### src/rtl/ctrl_unit_if.sv
// Control-unit <-> datapath connection bundle.
// The master side (control unit) reads the IR fields and status and drives
// the ALU op code and every datapath strobe; the slave side is the datapath.
interface ctrl_unit_if;
  logic       en;
  logic [4:0] opcode;
  logic [2:0] s;
  logic [7:0] status;
  logic [1:0] op;
  logic       ipc;
  logic       clpc;
  logic       wpc;
  logic       wir;
  logic       wreg;
  logic       inm;
  logic       wmem;
  logic       rmem;
  logic       wmar;
  logic       wsreg;
  logic       halted;
  logic       illegal;

  modport master (
    input  en, opcode, s, status,
    output op, ipc, clpc, wpc, wir, wreg, inm, wmem, rmem, wmar, wsreg,
    output halted, illegal
  );

  modport slave (
    output en, opcode, s, status,
    input  op, ipc, clpc, wpc, wir, wreg, inm, wmem, rmem, wmar, wsreg,
    input  halted, illegal
  );
endinterface

### src/rtl/ctrl_unit.sv
// YASAC multi-cycle control unit: INIT -> FETCH -> EX1 [-> EX2] -> FETCH.
// Only the state and the sticky illegal flag are registered; every strobe is
// decoded combinationally from state, opcode, branch selector and status.
module ctrl_unit #(
  parameter logic [1:0] ALU_PASSA = 2'b10,
  parameter logic [1:0] ALU_PASSB = 2'b11
) (
  input  logic          clk,
  input  logic          rst_n,
  ctrl_unit_if.master   bus
);

  typedef enum logic [2:0] {
    S_INIT  = 3'd0,
    S_FETCH = 3'd1,
    S_EX1   = 3'd2,
    S_EX2   = 3'd3,
    S_HALT  = 3'd4
  } state_t;

  state_t state_q, state_d;
  logic   illegal_q, illegal_d;

  // Opcode classes shared by next-state and output decode
  logic is_nop, is_halt, is_alu_r, is_alu_k;
  logic is_ld, is_st, is_mem, is_mem_k;
  logic is_jmp, is_br, is_brn, is_undef, br_bit;

  always_comb begin
    is_nop   = (bus.opcode == 5'b00000);
    is_halt  = (bus.opcode == 5'b00001);
    is_alu_r = (bus.opcode[4:2] == 3'b010);
    is_alu_k = (bus.opcode[4:2] == 3'b011);
    is_ld    = (bus.opcode == 5'b10000) || (bus.opcode == 5'b10001);
    is_st    = (bus.opcode == 5'b10010) || (bus.opcode == 5'b10011);
    is_mem   = is_ld || is_st;
    // Immediate-address forms: LD ra,(k) and ST (k),ra
    is_mem_k = (bus.opcode == 5'b10001) || (bus.opcode == 5'b10010);
    is_jmp   = (bus.opcode == 5'b11000);
    is_br    = (bus.opcode == 5'b11001);
    is_brn   = (bus.opcode == 5'b11010);
    br_bit   = bus.status[bus.s];
    is_undef = !(is_nop || is_halt || is_alu_r || is_alu_k || is_mem ||
                 is_jmp || is_br || is_brn);
  end

  // State register and sticky illegal flag, cleared asynchronously
  always_ff @(posedge clk or negedge rst_n) begin
    if (!rst_n) begin
      state_q   <= S_INIT;
      illegal_q <= 1'b0;
    end else begin
      state_q   <= state_d;
      illegal_q <= illegal_d;
    end
  end

  // Next-state decode; en=0 freezes both the state and the illegal flag
  always_comb begin
    state_d   = state_q;
    illegal_d = illegal_q;
    if (bus.en) begin
      case (state_q)
        S_INIT:  state_d = S_FETCH;
        S_FETCH: state_d = S_EX1;
        S_EX1: begin
          if (is_halt)     state_d = S_HALT;
          else if (is_mem) state_d = S_EX2;
          else             state_d = S_FETCH;
          if (is_undef) illegal_d = 1'b1;
        end
        S_EX2:   state_d = S_FETCH;
        S_HALT:  state_d = S_HALT;
        default: state_d = S_INIT;
      endcase
    end
  end

  // Strobe decode; everything defaults low and en=0 keeps it that way
  always_comb begin
    bus.op    = 2'b00;
    bus.ipc   = 1'b0;
    bus.clpc  = 1'b0;
    bus.wpc   = 1'b0;
    bus.wir   = 1'b0;
    bus.wreg  = 1'b0;
    bus.inm   = 1'b0;
    bus.wmem  = 1'b0;
    bus.rmem  = 1'b0;
    bus.wmar  = 1'b0;
    bus.wsreg = 1'b0;
    if (bus.en) begin
      case (state_q)
        S_INIT:  bus.clpc = 1'b1;
        S_FETCH: begin
          bus.wir = 1'b1;
          bus.ipc = 1'b1;
        end
        S_EX1: begin
          if (is_alu_r || is_alu_k) begin
            bus.op    = bus.opcode[1:0];
            bus.inm   = is_alu_k;
            bus.wreg  = 1'b1;
            bus.wsreg = 1'b1;
          end else if (is_mem) begin
            // Address goes through the ALU's pass-b path into MAR
            bus.op   = ALU_PASSB;
            bus.inm  = is_mem_k;
            bus.wmar = 1'b1;
          end else if (is_jmp || (is_br && br_bit) || (is_brn && !br_bit)) begin
            // Absolute target k passed straight to the PC
            bus.op  = ALU_PASSB;
            bus.inm = 1'b1;
            bus.wpc = 1'b1;
          end
        end
        S_EX2: begin
          if (is_ld) begin
            bus.rmem = 1'b1;
            bus.wreg = 1'b1;
          end else if (is_st) begin
            bus.op   = ALU_PASSA;
            bus.wmem = 1'b1;
          end
        end
        default: ;
      endcase
    end
  end

  // Status outputs: halted follows the state regardless of en
  always_comb begin
    bus.halted  = (state_q == S_HALT);
    bus.illegal = illegal_q;
  end

endmodule

### src/flat_wrapper.sv
// flat-port wrapper written by rule: the top's interface ports become plain ports
module ctrl_unit_flat 
#(
  parameter logic [1:0] ALU_PASSA = 2'b10,
  parameter logic [1:0] ALU_PASSB = 2'b11
)
  (clk, rst_n, bus_en, bus_opcode, bus_s, bus_status, bus_op, bus_ipc, bus_clpc, bus_wpc, bus_wir, bus_wreg, bus_inm, bus_wmem, bus_rmem, bus_wmar, bus_wsreg, bus_halted, bus_illegal);
  ctrl_unit_if bus_i ();
  input  logic clk;
  input  logic rst_n;
  input wire logic [$bits(bus_i.en)-1:0] bus_en;
  input wire logic [$bits(bus_i.opcode)-1:0] bus_opcode;
  input wire logic [$bits(bus_i.s)-1:0] bus_s;
  input wire logic [$bits(bus_i.status)-1:0] bus_status;
  output wire logic [$bits(bus_i.op)-1:0] bus_op;
  output wire logic [$bits(bus_i.ipc)-1:0] bus_ipc;
  output wire logic [$bits(bus_i.clpc)-1:0] bus_clpc;
  output wire logic [$bits(bus_i.wpc)-1:0] bus_wpc;
  output wire logic [$bits(bus_i.wir)-1:0] bus_wir;
  output wire logic [$bits(bus_i.wreg)-1:0] bus_wreg;
  output wire logic [$bits(bus_i.inm)-1:0] bus_inm;
  output wire logic [$bits(bus_i.wmem)-1:0] bus_wmem;
  output wire logic [$bits(bus_i.rmem)-1:0] bus_rmem;
  output wire logic [$bits(bus_i.wmar)-1:0] bus_wmar;
  output wire logic [$bits(bus_i.wsreg)-1:0] bus_wsreg;
  output wire logic [$bits(bus_i.halted)-1:0] bus_halted;
  output wire logic [$bits(bus_i.illegal)-1:0] bus_illegal;
  assign bus_i.en = bus_en;
  assign bus_i.opcode = bus_opcode;
  assign bus_i.s = bus_s;
  assign bus_i.status = bus_status;
  assign bus_op = bus_i.op;
  assign bus_ipc = bus_i.ipc;
  assign bus_clpc = bus_i.clpc;
  assign bus_wpc = bus_i.wpc;
  assign bus_wir = bus_i.wir;
  assign bus_wreg = bus_i.wreg;
  assign bus_inm = bus_i.inm;
  assign bus_wmem = bus_i.wmem;
  assign bus_rmem = bus_i.rmem;
  assign bus_wmar = bus_i.wmar;
  assign bus_wsreg = bus_i.wsreg;
  assign bus_halted = bus_i.halted;
  assign bus_illegal = bus_i.illegal;
  ctrl_unit #(.ALU_PASSA(ALU_PASSA), .ALU_PASSB(ALU_PASSB)) u_core (.clk(clk), .rst_n(rst_n), .bus(bus_i));
endmodule
### config.mk
export PLATFORM = asap7
export DESIGN_NAME = ctrl_unit_flat
export DESIGN_NICKNAME = d
export VERILOG_FILES = /design/src/rtl/ctrl_unit_if.sv /design/src/rtl/ctrl_unit.sv /design/src/flat_wrapper.sv
export SDC_FILE = /design/constraint.sdc
export NUM_CORES = 1
export LEC_CHECK = 0
export ABC_AREA = 1
export BUFFER_PORTS_ARGS = -buffer_cell BUFx2_ASAP7_75t_R
export CORE_MARGIN = 1
export CORE_UTILIZATION = 46
export CORNER = TC
export DETAILED_ROUTE_END_ITERATION = 6
export GPL_ROUTABILITY_DRIVEN = 0
export PLACE_DENSITY = 0.8
export SLEW_MARGIN = 20
export SYNTH_ARGS = -nofsm -noshare
export SYNTH_HDL_FRONTEND = slang
export SYNTH_SLANG_ARGS = --single-unit
### constraint.sdc
# times in ps, capacitances in fF
create_clock -name clk -period 290 [get_ports clk]
set_input_delay 58 -clock clk [delete_from_list [all_inputs] [get_ports clk]]
set_output_delay 58 -clock clk [all_outputs]
set_load 0.5 [all_outputs]
==> metrics.cfg, run 1 <==
[setup_path]
crit_path_end_kind = output pin
start_kind = flop
r2r-start = u_core.state_q[0]$_DFFE_PN0P_
critPathKind = reg -> out
cp_max_fo = 5
r2r-end = u_core.state_q[1]$_DFFE_PN0P_
cp.required_ps = 232
arrival_ps = 243
ff2ff_path_depth = 5
r2r_slack_ps = 76

[timing]
finalHoldViolations = 0
slew_viol_final = 0
max_slew_margin = 0.852
fin_crit_sh = 1.04
period_needed_ps = 301
tightest_slew_ps = 47.4
fin_ws_ps = -11.0
rsz0062_at_grt = true
fmax_mhz = 3320
setup_viol = 4
clock_skew_ps = 1.21

[die]
start_util = 0.497
die_h_um = 6.29
fp-row-count = 15
core-area_um2 = 17.1
die_w_um = 6.29
dieArea_um2 = 39.6
pin_count = 33

[clocking]
numCtsBuffers = 3
h-tree-depth = 1
cts_tree = done
clock_path_buffers = 2
postCtsHoldBufs = 0
clk_latency_ps = 34
clk_pin_slew_ps = 9
cts.sinks = 4
clock-root-buffer = BUFx2

[routing]
drtAntennaViolNets = 0
num_vias = 865
vias_per_cell = 5.69
drt_wl_total_um = 198
wl_per_cell_um = 1.30
drt_iter0_drc = 16
drt_pass1_iterations = 2
drc_errors = 0

[job]
drv_cap = 0

[synth]
synth-seq-cells = 4
synth_area_per_cell_um2 = 0.107
ys.warnings.count = 1
synth_ff_type = DFFASRHQNx1
async_flop_share = 1.00
seq_area_frac_synth = 0.179
yosys.area.top_type = DFFASRHQNx1
post-synth-top-area-fraction = 0.179
syn_area_um2 = 8.47
syn_inst = 79
ys_types = 26
synth.area.top_cells = DFFASRHQNx1 (18%), OAI21x1 (18%), NOR2x1 (13%)
synth_common_cells = INVx1 (13), NOR2x1 (13), OAI21x1 (13)

[outcome]
violations = negative setup slack
outcome = finished, violations left

[power]
vdd_drop_max_mv = 2.16
seq_power_share = 0.244
swShare = 0.389
power_switching_w = 0.0000319
powerDensity_mw_per_mm2 = 6500
p_int_w = 0.0000501
pwr-share-comb = 0.555
clkPwrFrac = 0.202
power.total_w = 0.0000820
power_leakage_nw = 11.0

[cells_and_area]
finalNetCount = 143
diodes = 0
fin_cells = 152
register_area_um2 = 1.52
multi_input_area_um2 = 6.01
fillers = 108
area_growth_pct = 48.9
drive_gt1_frac = 0.475

[placement]
io_buffers = 32
placedCellCount = 143
hpwl_um = 171

[global_route]
grt_pass1_vias = 872
grt_use_total = 0.0658
grt_remaining_overflow = 0
grt_max_degree = 11
grt_pass1_wl_um = 347

[hold_path]
hp-class = in -> async

## sequential cells by signal, summed over array words and instances, names as in the netlist
name	cells
u_core.state_q	3
u_core.bus.illegal	1
## worst max-delay path, stage by stage, from the launching register on
cell	delay (ps)
DFFASRHQNx1	63
INVx2	16
AND3x4	29
NAND2x2	18
NOR2x1	20
OAI21x1	24
OAI21x1	16
BUFx2	20
## routing by layer
layer,wire [um],vias up,GRT usage
M1,-,343,-
M2,61,437,0.124
M3,99,64,0.126
M4,25,21,0.0381
M5,12,0,0.0348
M6,0,0,0
M7,0,-,0
## how the worst max path moves through the flow
stage	cells past startpoint	start	endpoint	slack (ps)
floorplan	6	u_core.state_q[1]$_DFFE_PN0P_	bus_inm	35
global placement	8	bus_s[0]	bus_wpc	19
detailed placement	8	bus_s[0]	bus_wpc	17
CTS	6	u_core.state_q[0]$_DFFE_PN0P_	bus_op[1]	-10
global route	7	u_core.state_q[1]$_DFFE_PN0P_	bus_op[1]	-21
finish	7	u_core.state_q[1]$_DFFE_PN0P_	bus_op[1]	-11
## stage by stage
stage | setup TNS, ps | utilization | area (um2) | hold WS [ps] | setup WS (ps)
after floorplan | 0 | - | 8.60 | 36.8 | 35.2
after global placement | 0 | 0.685 | 11.7 | 52.8 | 19.2
after detailed placement | 0 | 0.685 | 11.7 | 53.0 | 17.2
after CTS | -36.7 | 0.721 | 12.3 | 15.8 | -10.4
after global routing | -91.6 | 0.739 | 12.6 | 14.7 | -20.5
final | -42.4 | 0.739 | 12.6 | 15.9 | -11.0
## what timing repair did
action,4_1_cts,5_1_grt
setup buffers,3,3
pin swaps,2,3
gates resized for setup,3,4
setup endpoints to repair,4,6
## cell type report
cell class,count,share of cell area
Clock buffer,3,0.0173
Tap cell,30,0.0694
Timing Repair Buffer,40,0.246
Tie cell,4,0.0139
Multi-Input combinational cell,56,0.476
Inverter,15,0.0566
Sequential cell,4,0.120
## cell families after synthesis
kind of cell / count (synthesis) / share of synthesized area
simple gates: 34 / 0.389
xor+xnor: 1 / 0.0189
compound gates: 21 / 0.289
buf+inv: 18 / 0.119
flops: 4 / 0.179
other cells: 1 / 0.00516
## power by group through the flow
| stage | sequential, W | clock, W | combinational, W |
|---|---|---|---|
| 6_report | 0.0000200 | 0.0000165 | 0.0000455 |
| 5_1_grt | 0.0000202 | 0.0000174 | 0.0000477 |
| 4_1_cts | 0.0000197 | 0.0000167 | 0.0000422 |
| 3_5_place_dp | 0.0000199 | 0 | 0.0000386 |
| 3_3_place_gp | 0.0000199 | 0 | 0.0000380 |
| 2_1_floorplan | 0.0000210 | 0 | 0.0000246 |
## placed cells by master (no fill, tap or decap)
cell	synthesis	final
INVx2	1	2
OAI22x1	1	1
AOI21x1	3	3
OAI21x1	13	13
AND3x1	4	4
AND4x2	3	3
INVx3	1	1
BUFx3	1	13
NOR2x2	2	2
DFFASRHQNx1	4	4
AND3x4	0	1
AO21x1	1	1
OR3x1	4	4
OA21x2	2	2
OR5x1	1	1
NAND2x1	2	2
AOI22x1	1	1
INVx1	13	12
XOR2x2	1	1
AND4x1	1	1
AND2x2	2	2
TIEHIx1	1	4
NOR2x1	13	13
NAND2x2	1	1
BUFx2	1	30
Power figures use the tool's default switching activity.
==> inputs of run 2 (changes only) <==
Settings changed: CORE_UTILIZATION 46 to 43, PLACE_DENSITY 0.8 to 0.75.
==> run 2 against run 1 <==
  * The flow still finishes with violations (negative setup slack)
  * First-iteration DRC count is 38% lower
  * Non-clock buffer count did not move
  * Routed wire length is 4.5% lower
  * Critical endpoint is now bus_inm
  * Worst hold slack gained 0.33 ps
  * Via count shrank 5.2%
  * Clock power about the same
  * Critical path type unchanged
  * Sequential power about the same
  * Count of clock-buffer cells in the layout unchanged
  * Critical path depth fell by 1
  * Register-to-register slack improved by 4 ps
==> metrics.cfg, run 2 (synthesis gave the netlist of run 1 again) <==
[routing]
wl_m2_um = 64  ; +4.9%
drt_iter0_drc = 10  ; -6
vias_per_cell = 5.32  ; -6.4%
wl_per_cell_um = 1.23  ; -5.8%
drt_pass1_iterations = 2  ; unchanged
num_vias = 820  ; -5.2%
drtAntennaViolNets = 0  ; unchanged
drt_wl_total_um = 189  ; -4.5%
drc_errors = 0  ; unchanged
wl_m4_um = 18  ; -28%
routed-wl-m3_um = 88  ; -11%

[placement]
hpwl_um = 164  ; -3.6%
io_buffers = 32  ; unchanged
post_dp_cell_area_um2 = 11.7  ; +0.50%

[global_route]
grt_use_total = 0.0597  ; -0.00609
grt_pass1_vias = 863  ; -1.0%
grt_remaining_overflow = 0  ; unchanged
grt_max_degree = 11  ; unchanged
grt_pass1_wl_um = 325  ; -6.3%

[timing]
setup_viol = 4  ; unchanged
max_slew_margin = 0.853  ; about the same
finalHoldViolations = 0  ; unchanged
fin_crit_sh = 1.03  ; -0.0121
holdWs_ps = 16.2  ; +0.334 ps
clock_skew_ps = 1.12  ; -0.0904 ps
fin_ws_ps = -7.50  ; +3.50 ps
rsz0062_at_grt = true
period_needed_ps = 298  ; -3.50 ps
tightest_slew_ps = 47.1  ; -0.264 ps
fmax_mhz = 3360  ; +1.2%
slew_viol_final = 0  ; unchanged

[cells_and_area]
layout_commonest_cell = BUFx2
area_growth_pct = 49.6
diodes = 0  ; unchanged
largest-register = u_core.state_q
fillers = 119  ; +10%
largest_reg_flops = 3  ; unchanged
drive_gt1_frac = 0.475  ; unchanged
multi_input_area_um2 = 6.01  ; unchanged
stdcell_area_um2 = 12.7  ; +0.46%
finalNetCount = 143  ; unchanged
final_cell_mix = BUFx2 (30), NOR2x1 (13), OAI21x1 (13), BUFx3 (13), INVx1 (12)
register_area_um2 = 1.52  ; unchanged

[setup_path]
start_kind = flop
arrival_ps = 240  ; -4 ps
cp.required_ps = 232  ; about the same
critPathKind = reg -> out
cp_max_fo = 5  ; unchanged
crit_path_end_kind = output pin

[die]
core-area_um2 = 18.9  ; +11%
pin_count = 33  ; unchanged
die_h_um = 6.44  ; +2.3%
dieArea_um2 = 41.4  ; +4.7%
start_util = 0.448  ; -0.0483
fp-row-count = 16  ; +1
die_w_um = 6.44  ; +2.3%

[clocking]
clk_latency_ps = 34  ; about the same
numCtsBuffers = 3  ; unchanged
clock-root-buffer = BUFx2
postCtsHoldBufs = 0  ; unchanged
cts.sinks = 4  ; unchanged
cts_tree = done
h-tree-depth = 1  ; unchanged
clock_path_buffers = 2  ; unchanged
clk_pin_slew_ps = 9  ; about the same

[power]
power_leakage_nw = 11.1  ; +1.2%
vdd_drop_max_mv = 2.58  ; +20%
power.total_w = 0.0000802  ; -2.2%
powerDensity_mw_per_mm2 = 6330  ; -2.7%

[outcome]
outcome = finished, violations left
violations = negative setup slack

[hold_path]
hp-class = in -> async

[job]
drv_cap = 0  ; unchanged

[run 2: layout make-up]
cell class              instances  area share
flip-flops and latches          4       0.120
repair buffers                 40       0.245
tie cells                       4      0.0138
inverters                      15      0.0564
well taps                      32      0.0736
clock buffers                   3      0.0173
multi-input cells              56       0.474
[run 2: layer usage]
layer  vias up  share of wire  global-route usage
M7           -              0                   0
M4          19          0.095              0.0333
M6           0              0                   0
M5           0          0.095              0.0414
M3          52           0.47               0.113
M1         343              -                   -
M2         406           0.34               0.108
[run 2: final timing paths]
check / cells past startpoint / to / startpoint / slack [ps]
worst min register to register: 1 / u_core.bus.illegal$_DFFE_PN0P_ / u_core.bus.illegal$_DFFE_PN0P_ / 57
min in group clk: 1 / u_core.bus.illegal$_DFFE_PN0P_ / u_core.bus.illegal$_DFFE_PN0P_ / 57
worst max register to register: 5 / u_core.state_q[1]$_DFFE_PN0P_ / u_core.state_q[0]$_DFFE_PN0P_ / 80
worst max-delay path: 6 / bus_inm / u_core.state_q[0]$_DFFE_PN0P_ / -8
worst min-delay path: 1 / u_core.state_q[0]$_DFFE_PN0P_ / rst_n / 16
max in group asynchronous: 1 / u_core.bus.illegal$_DFFE_PN0P_ / rst_n / 260
[run 2: worst max-delay path: stages, from the launching register on]
cell and delay, ps:
DFFASRHQNx1 70, AND3x4 36, NAND2x2 22, NOR2x2 24, AOI22x1 20, OAI21x1 13, BUFx3 19
[run 2: per-stage QoR]
step | util | TNS [ps] | cells | worst slack [ps]
global placement | 0.621 | 0 | 145 | 18.8
floorplan | - | 0 | 82 | 35.2
CTS | 0.654 | -25.1 | 151 | -8.48
global route | 0.671 | -75.3 | 154 | -18.4
finish | 0.671 | -25.0 | 154 | -7.50
detailed placement | 0.621 | 0 | 145 | 16.5
[run 2: power by group]
group          switching [W]  internal [W]   total, W
combinational      0.0000225     0.0000215  0.0000440
clock             0.00000593     0.0000104  0.0000163
sequential        0.00000252     0.0000174  0.0000199
total              0.0000310     0.0000493  0.0000802
[run 2: repair_timing]
| action | 4_1_cts | 5_1_grt |
|---|---|---|
| resized for setup | 3 | 4 |
| setup buffers | 3 | 3 |
| pin swaps | 1 | 4 |
| endpoints found under the setup margin | 4 | 6 |
==> inputs of run 3 (changes only) <==
Settings changed: CORE_UTILIZATION 43 to 46, PLACE_DENSITY 0.75 to 0.8, SETUP_SLACK_MARGIN from default to 30.0.
==> run 3 against run 2 <==
  * The run still ends with negative setup slack unresolved
  * Routed wire length is 12% higher
  * Combinational power grew 37%
  * Power up 20%
  * Die area decreased by 4.5%
  * First-iteration DRC count fell by 60%
  * Worst hold slack worse by 0.79 ps
  * Critical endpoint is now bus_wpc
  * Clock skew increased by 0.17 ps
  * Clock power grew 3%
==> metrics.cfg, run 3 (synthesis gave the netlist of run 1 again) <==
[setup_path]
setup.worst_path.start = u_core.state_q[1]$_DFFE_PN0P_
crit_path_end_kind = output pin
start_kind = flop
cp.required_ps = 232  ; about the same
arrival_ps = 246  ; +6 ps
critPathKind = reg -> out
r2r-start = u_core.state_q[0]$_DFFE_PN0P_
cp_max_fo = 5  ; unchanged

[outcome]
violations = negative setup slack
outcome = finished, violations left

[die]
pin_count = 33  ; unchanged
core-area_um2 = 17.1  ; -9.7%
dieArea_um2 = 39.6  ; -4.5%
die_w_um = 6.29  ; -2.3%
start_util = 0.497  ; +0.0483
die_h_um = 6.29  ; -2.3%
fp-row-count = 15  ; -1

[global_route]
grt_max_degree = 11  ; unchanged
grt_remaining_overflow = 0  ; unchanged
grt_pass1_vias = 896  ; +3.8%
grt_pass1_wl_um = 368  ; +13%
grt_use_total = 0.0703  ; +0.0106

[timing]
clock_skew_ps = 1.29  ; +0.168 ps
slew_viol_final = 0  ; unchanged
fmax_mhz = 3290  ; -2.0%
max_slew_margin = 0.849  ; -0.00355
rsz0062_at_grt = true
tightest_slew_ps = 48.3  ; +1.14 ps
period_needed_ps = 304  ; +6.01 ps
fin_crit_sh = 1.05  ; +0.0207
fin_ws_ps = -13.5  ; -6.01 ps
setup_viol = 5  ; +1
finalHoldViolations = 0  ; unchanged

[power]
clkPwrFrac = 0.175  ; -0.028
power.total_w = 0.0000964  ; +20%
pwr-share-comb = 0.624  ; +0.075
p_int_w = 0.0000609  ; +24%
vdd_drop_max_mv = 2.96  ; +15%
seq_power_share = 0.202  ; -0.046
power_leakage_nw = 12.7  ; +14%
swShare = 0.368  ; -0.0179
powerDensity_mw_per_mm2 = 7120  ; +12%
power_switching_w = 0.0000355  ; +15%

[routing]
wl_m2_um = 68  ; +6.3%
wl_per_cell_um = 1.35  ; +10%
wl_m4_um = 24  ; +33%
drc_errors = 0  ; unchanged
drt_pass1_iterations = 2  ; unchanged
routed.top_layer = M5
num_vias = 889  ; +8.4%
drtAntennaViolNets = 0  ; unchanged
routed-wl-m3_um = 106  ; +20%
vias_per_cell = 5.66  ; +6.3%
drt_wl_total_um = 212  ; +12%
drt_iter0_drc = 4  ; -6

[clocking]
clk_latency_ps = 34  ; about the same
clock-root-buffer = BUFx2
clock_path_buffers = 2  ; unchanged
cts_tree = done
cts.sinks = 4  ; unchanged
h-tree-depth = 1  ; unchanged
clk_pin_slew_ps = 10  ; about the same
numCtsBuffers = 3  ; unchanged

[cells_and_area]
finalNetCount = 148  ; +3.5%
stdcell_area_um2 = 13.5  ; +6.9%
largest_reg_flops = 3  ; unchanged
area_growth_pct = 59.9
largest-register = u_core.state_q
diodes = 0  ; unchanged
fillers = 96  ; -19%
final_cell_mix = BUFx2 (22), BUFx3 (22), NOR2x1 (13), OAI21x1 (13), INVx1 (11)
fin_util = 0.794  ; +0.123
fin_cells = 157  ; +1.9%
drive_gt1_frac = 0.512  ; +0.0364

[placement]
post_dp_cell_area_um2 = 11.7  ; -0.50%
io_buffers = 32  ; unchanged
placedCellCount = 143  ; -1.4%
hpwl_um = 171  ; +3.8%

[hold_path]
hp-class = in -> async

[job]
drv_cap = 0  ; unchanged

## run 3: changes by cell type in the layout (fill, tap and decap cells not counted)
cell / change
INVx1: -1
INVx3: +1
BUFx2: -8
AND3x1: -1
BUFx3: +9
AND3x4: +1
BUFx6f: +4
## run 3: path summary, 6_finish.rpt
path | endpoint | slack (ps) | depth (start not counted)
max in group asynchronous | u_core.bus.illegal$_DFFE_PN0P_ | 260 | 1
worst min-delay path | u_core.state_q[2]$_DFFE_PN0P_ | 15 | 1
worst max-delay path | bus_wpc | -14 | 7
worst max register to register | u_core.state_q[1]$_DFFE_PN0P_ | 71 | 7
min in group clk | u_core.bus.illegal$_DFFE_PN0P_ | 55 | 1
worst min register to register | u_core.bus.illegal$_DFFE_PN0P_ | 55 | 1
## run 3: layout make-up
cell class | instances | area (um2) | share of cell area
tie | 4 | 0.175 | 0.0129
tap | 30 | 0.875 | 0.0646
sequential | 4 | 1.52 | 0.112
clock buffer | 3 | 0.219 | 0.0161
timing repair buffer | 45 | 3.89 | 0.287
inverter | 15 | 0.744 | 0.0549
multi-input combinational | 56 | 6.12 | 0.452
## run 3: per-layer routing
metal,track usage,up-vias
M4,0.0381,20
M3,0.141,57
M2,0.133,459
M5,0.0316,0
M7,0,-
M1,-,353
M6,0,0
## run 3: through the flow
step           setup slack [ps]  setup TNS [ps]  hold slack (ps)
2_1_floorplan              35.2               0             36.8
3_3_place_gp               19.2               0             52.8
3_5_place_dp               17.2               0             53.0
4_1_cts                   -9.01           -31.2             15.8
5_1_grt                   -20.2           -91.6             14.6
6_report                  -13.5           -50.0             15.4
## run 3: power groups by stage
stage,Sequential [W],Combinational (W),Clock (W)
3_5_place_dp,0.0000199,0.0000386,0
4_1_cts,0.0000194,0.0000479,0.0000167
6_report,0.0000195,0.0000601,0.0000168
2_1_floorplan,0.0000210,0.0000246,0
5_1_grt,0.0000196,0.0000623,0.0000174
3_3_place_gp,0.0000199,0.0000380,0
## run 3: worst max-delay path: stages, from the launching register on
cell         delay (ps)
DFFASRHQNx1          62
INVx2                14
AND3x4               27
NAND2x2              24
NOR2x1               23
OAI21x1              19
NOR2x1               19
BUFx3                20
## run 3: repair_timing
item	in CTS	in global routing
setup endpoints to repair	9	12
pin swaps	4	3
gates resized for setup	14	8
setup buffers	7	4
hold buffers	0	0
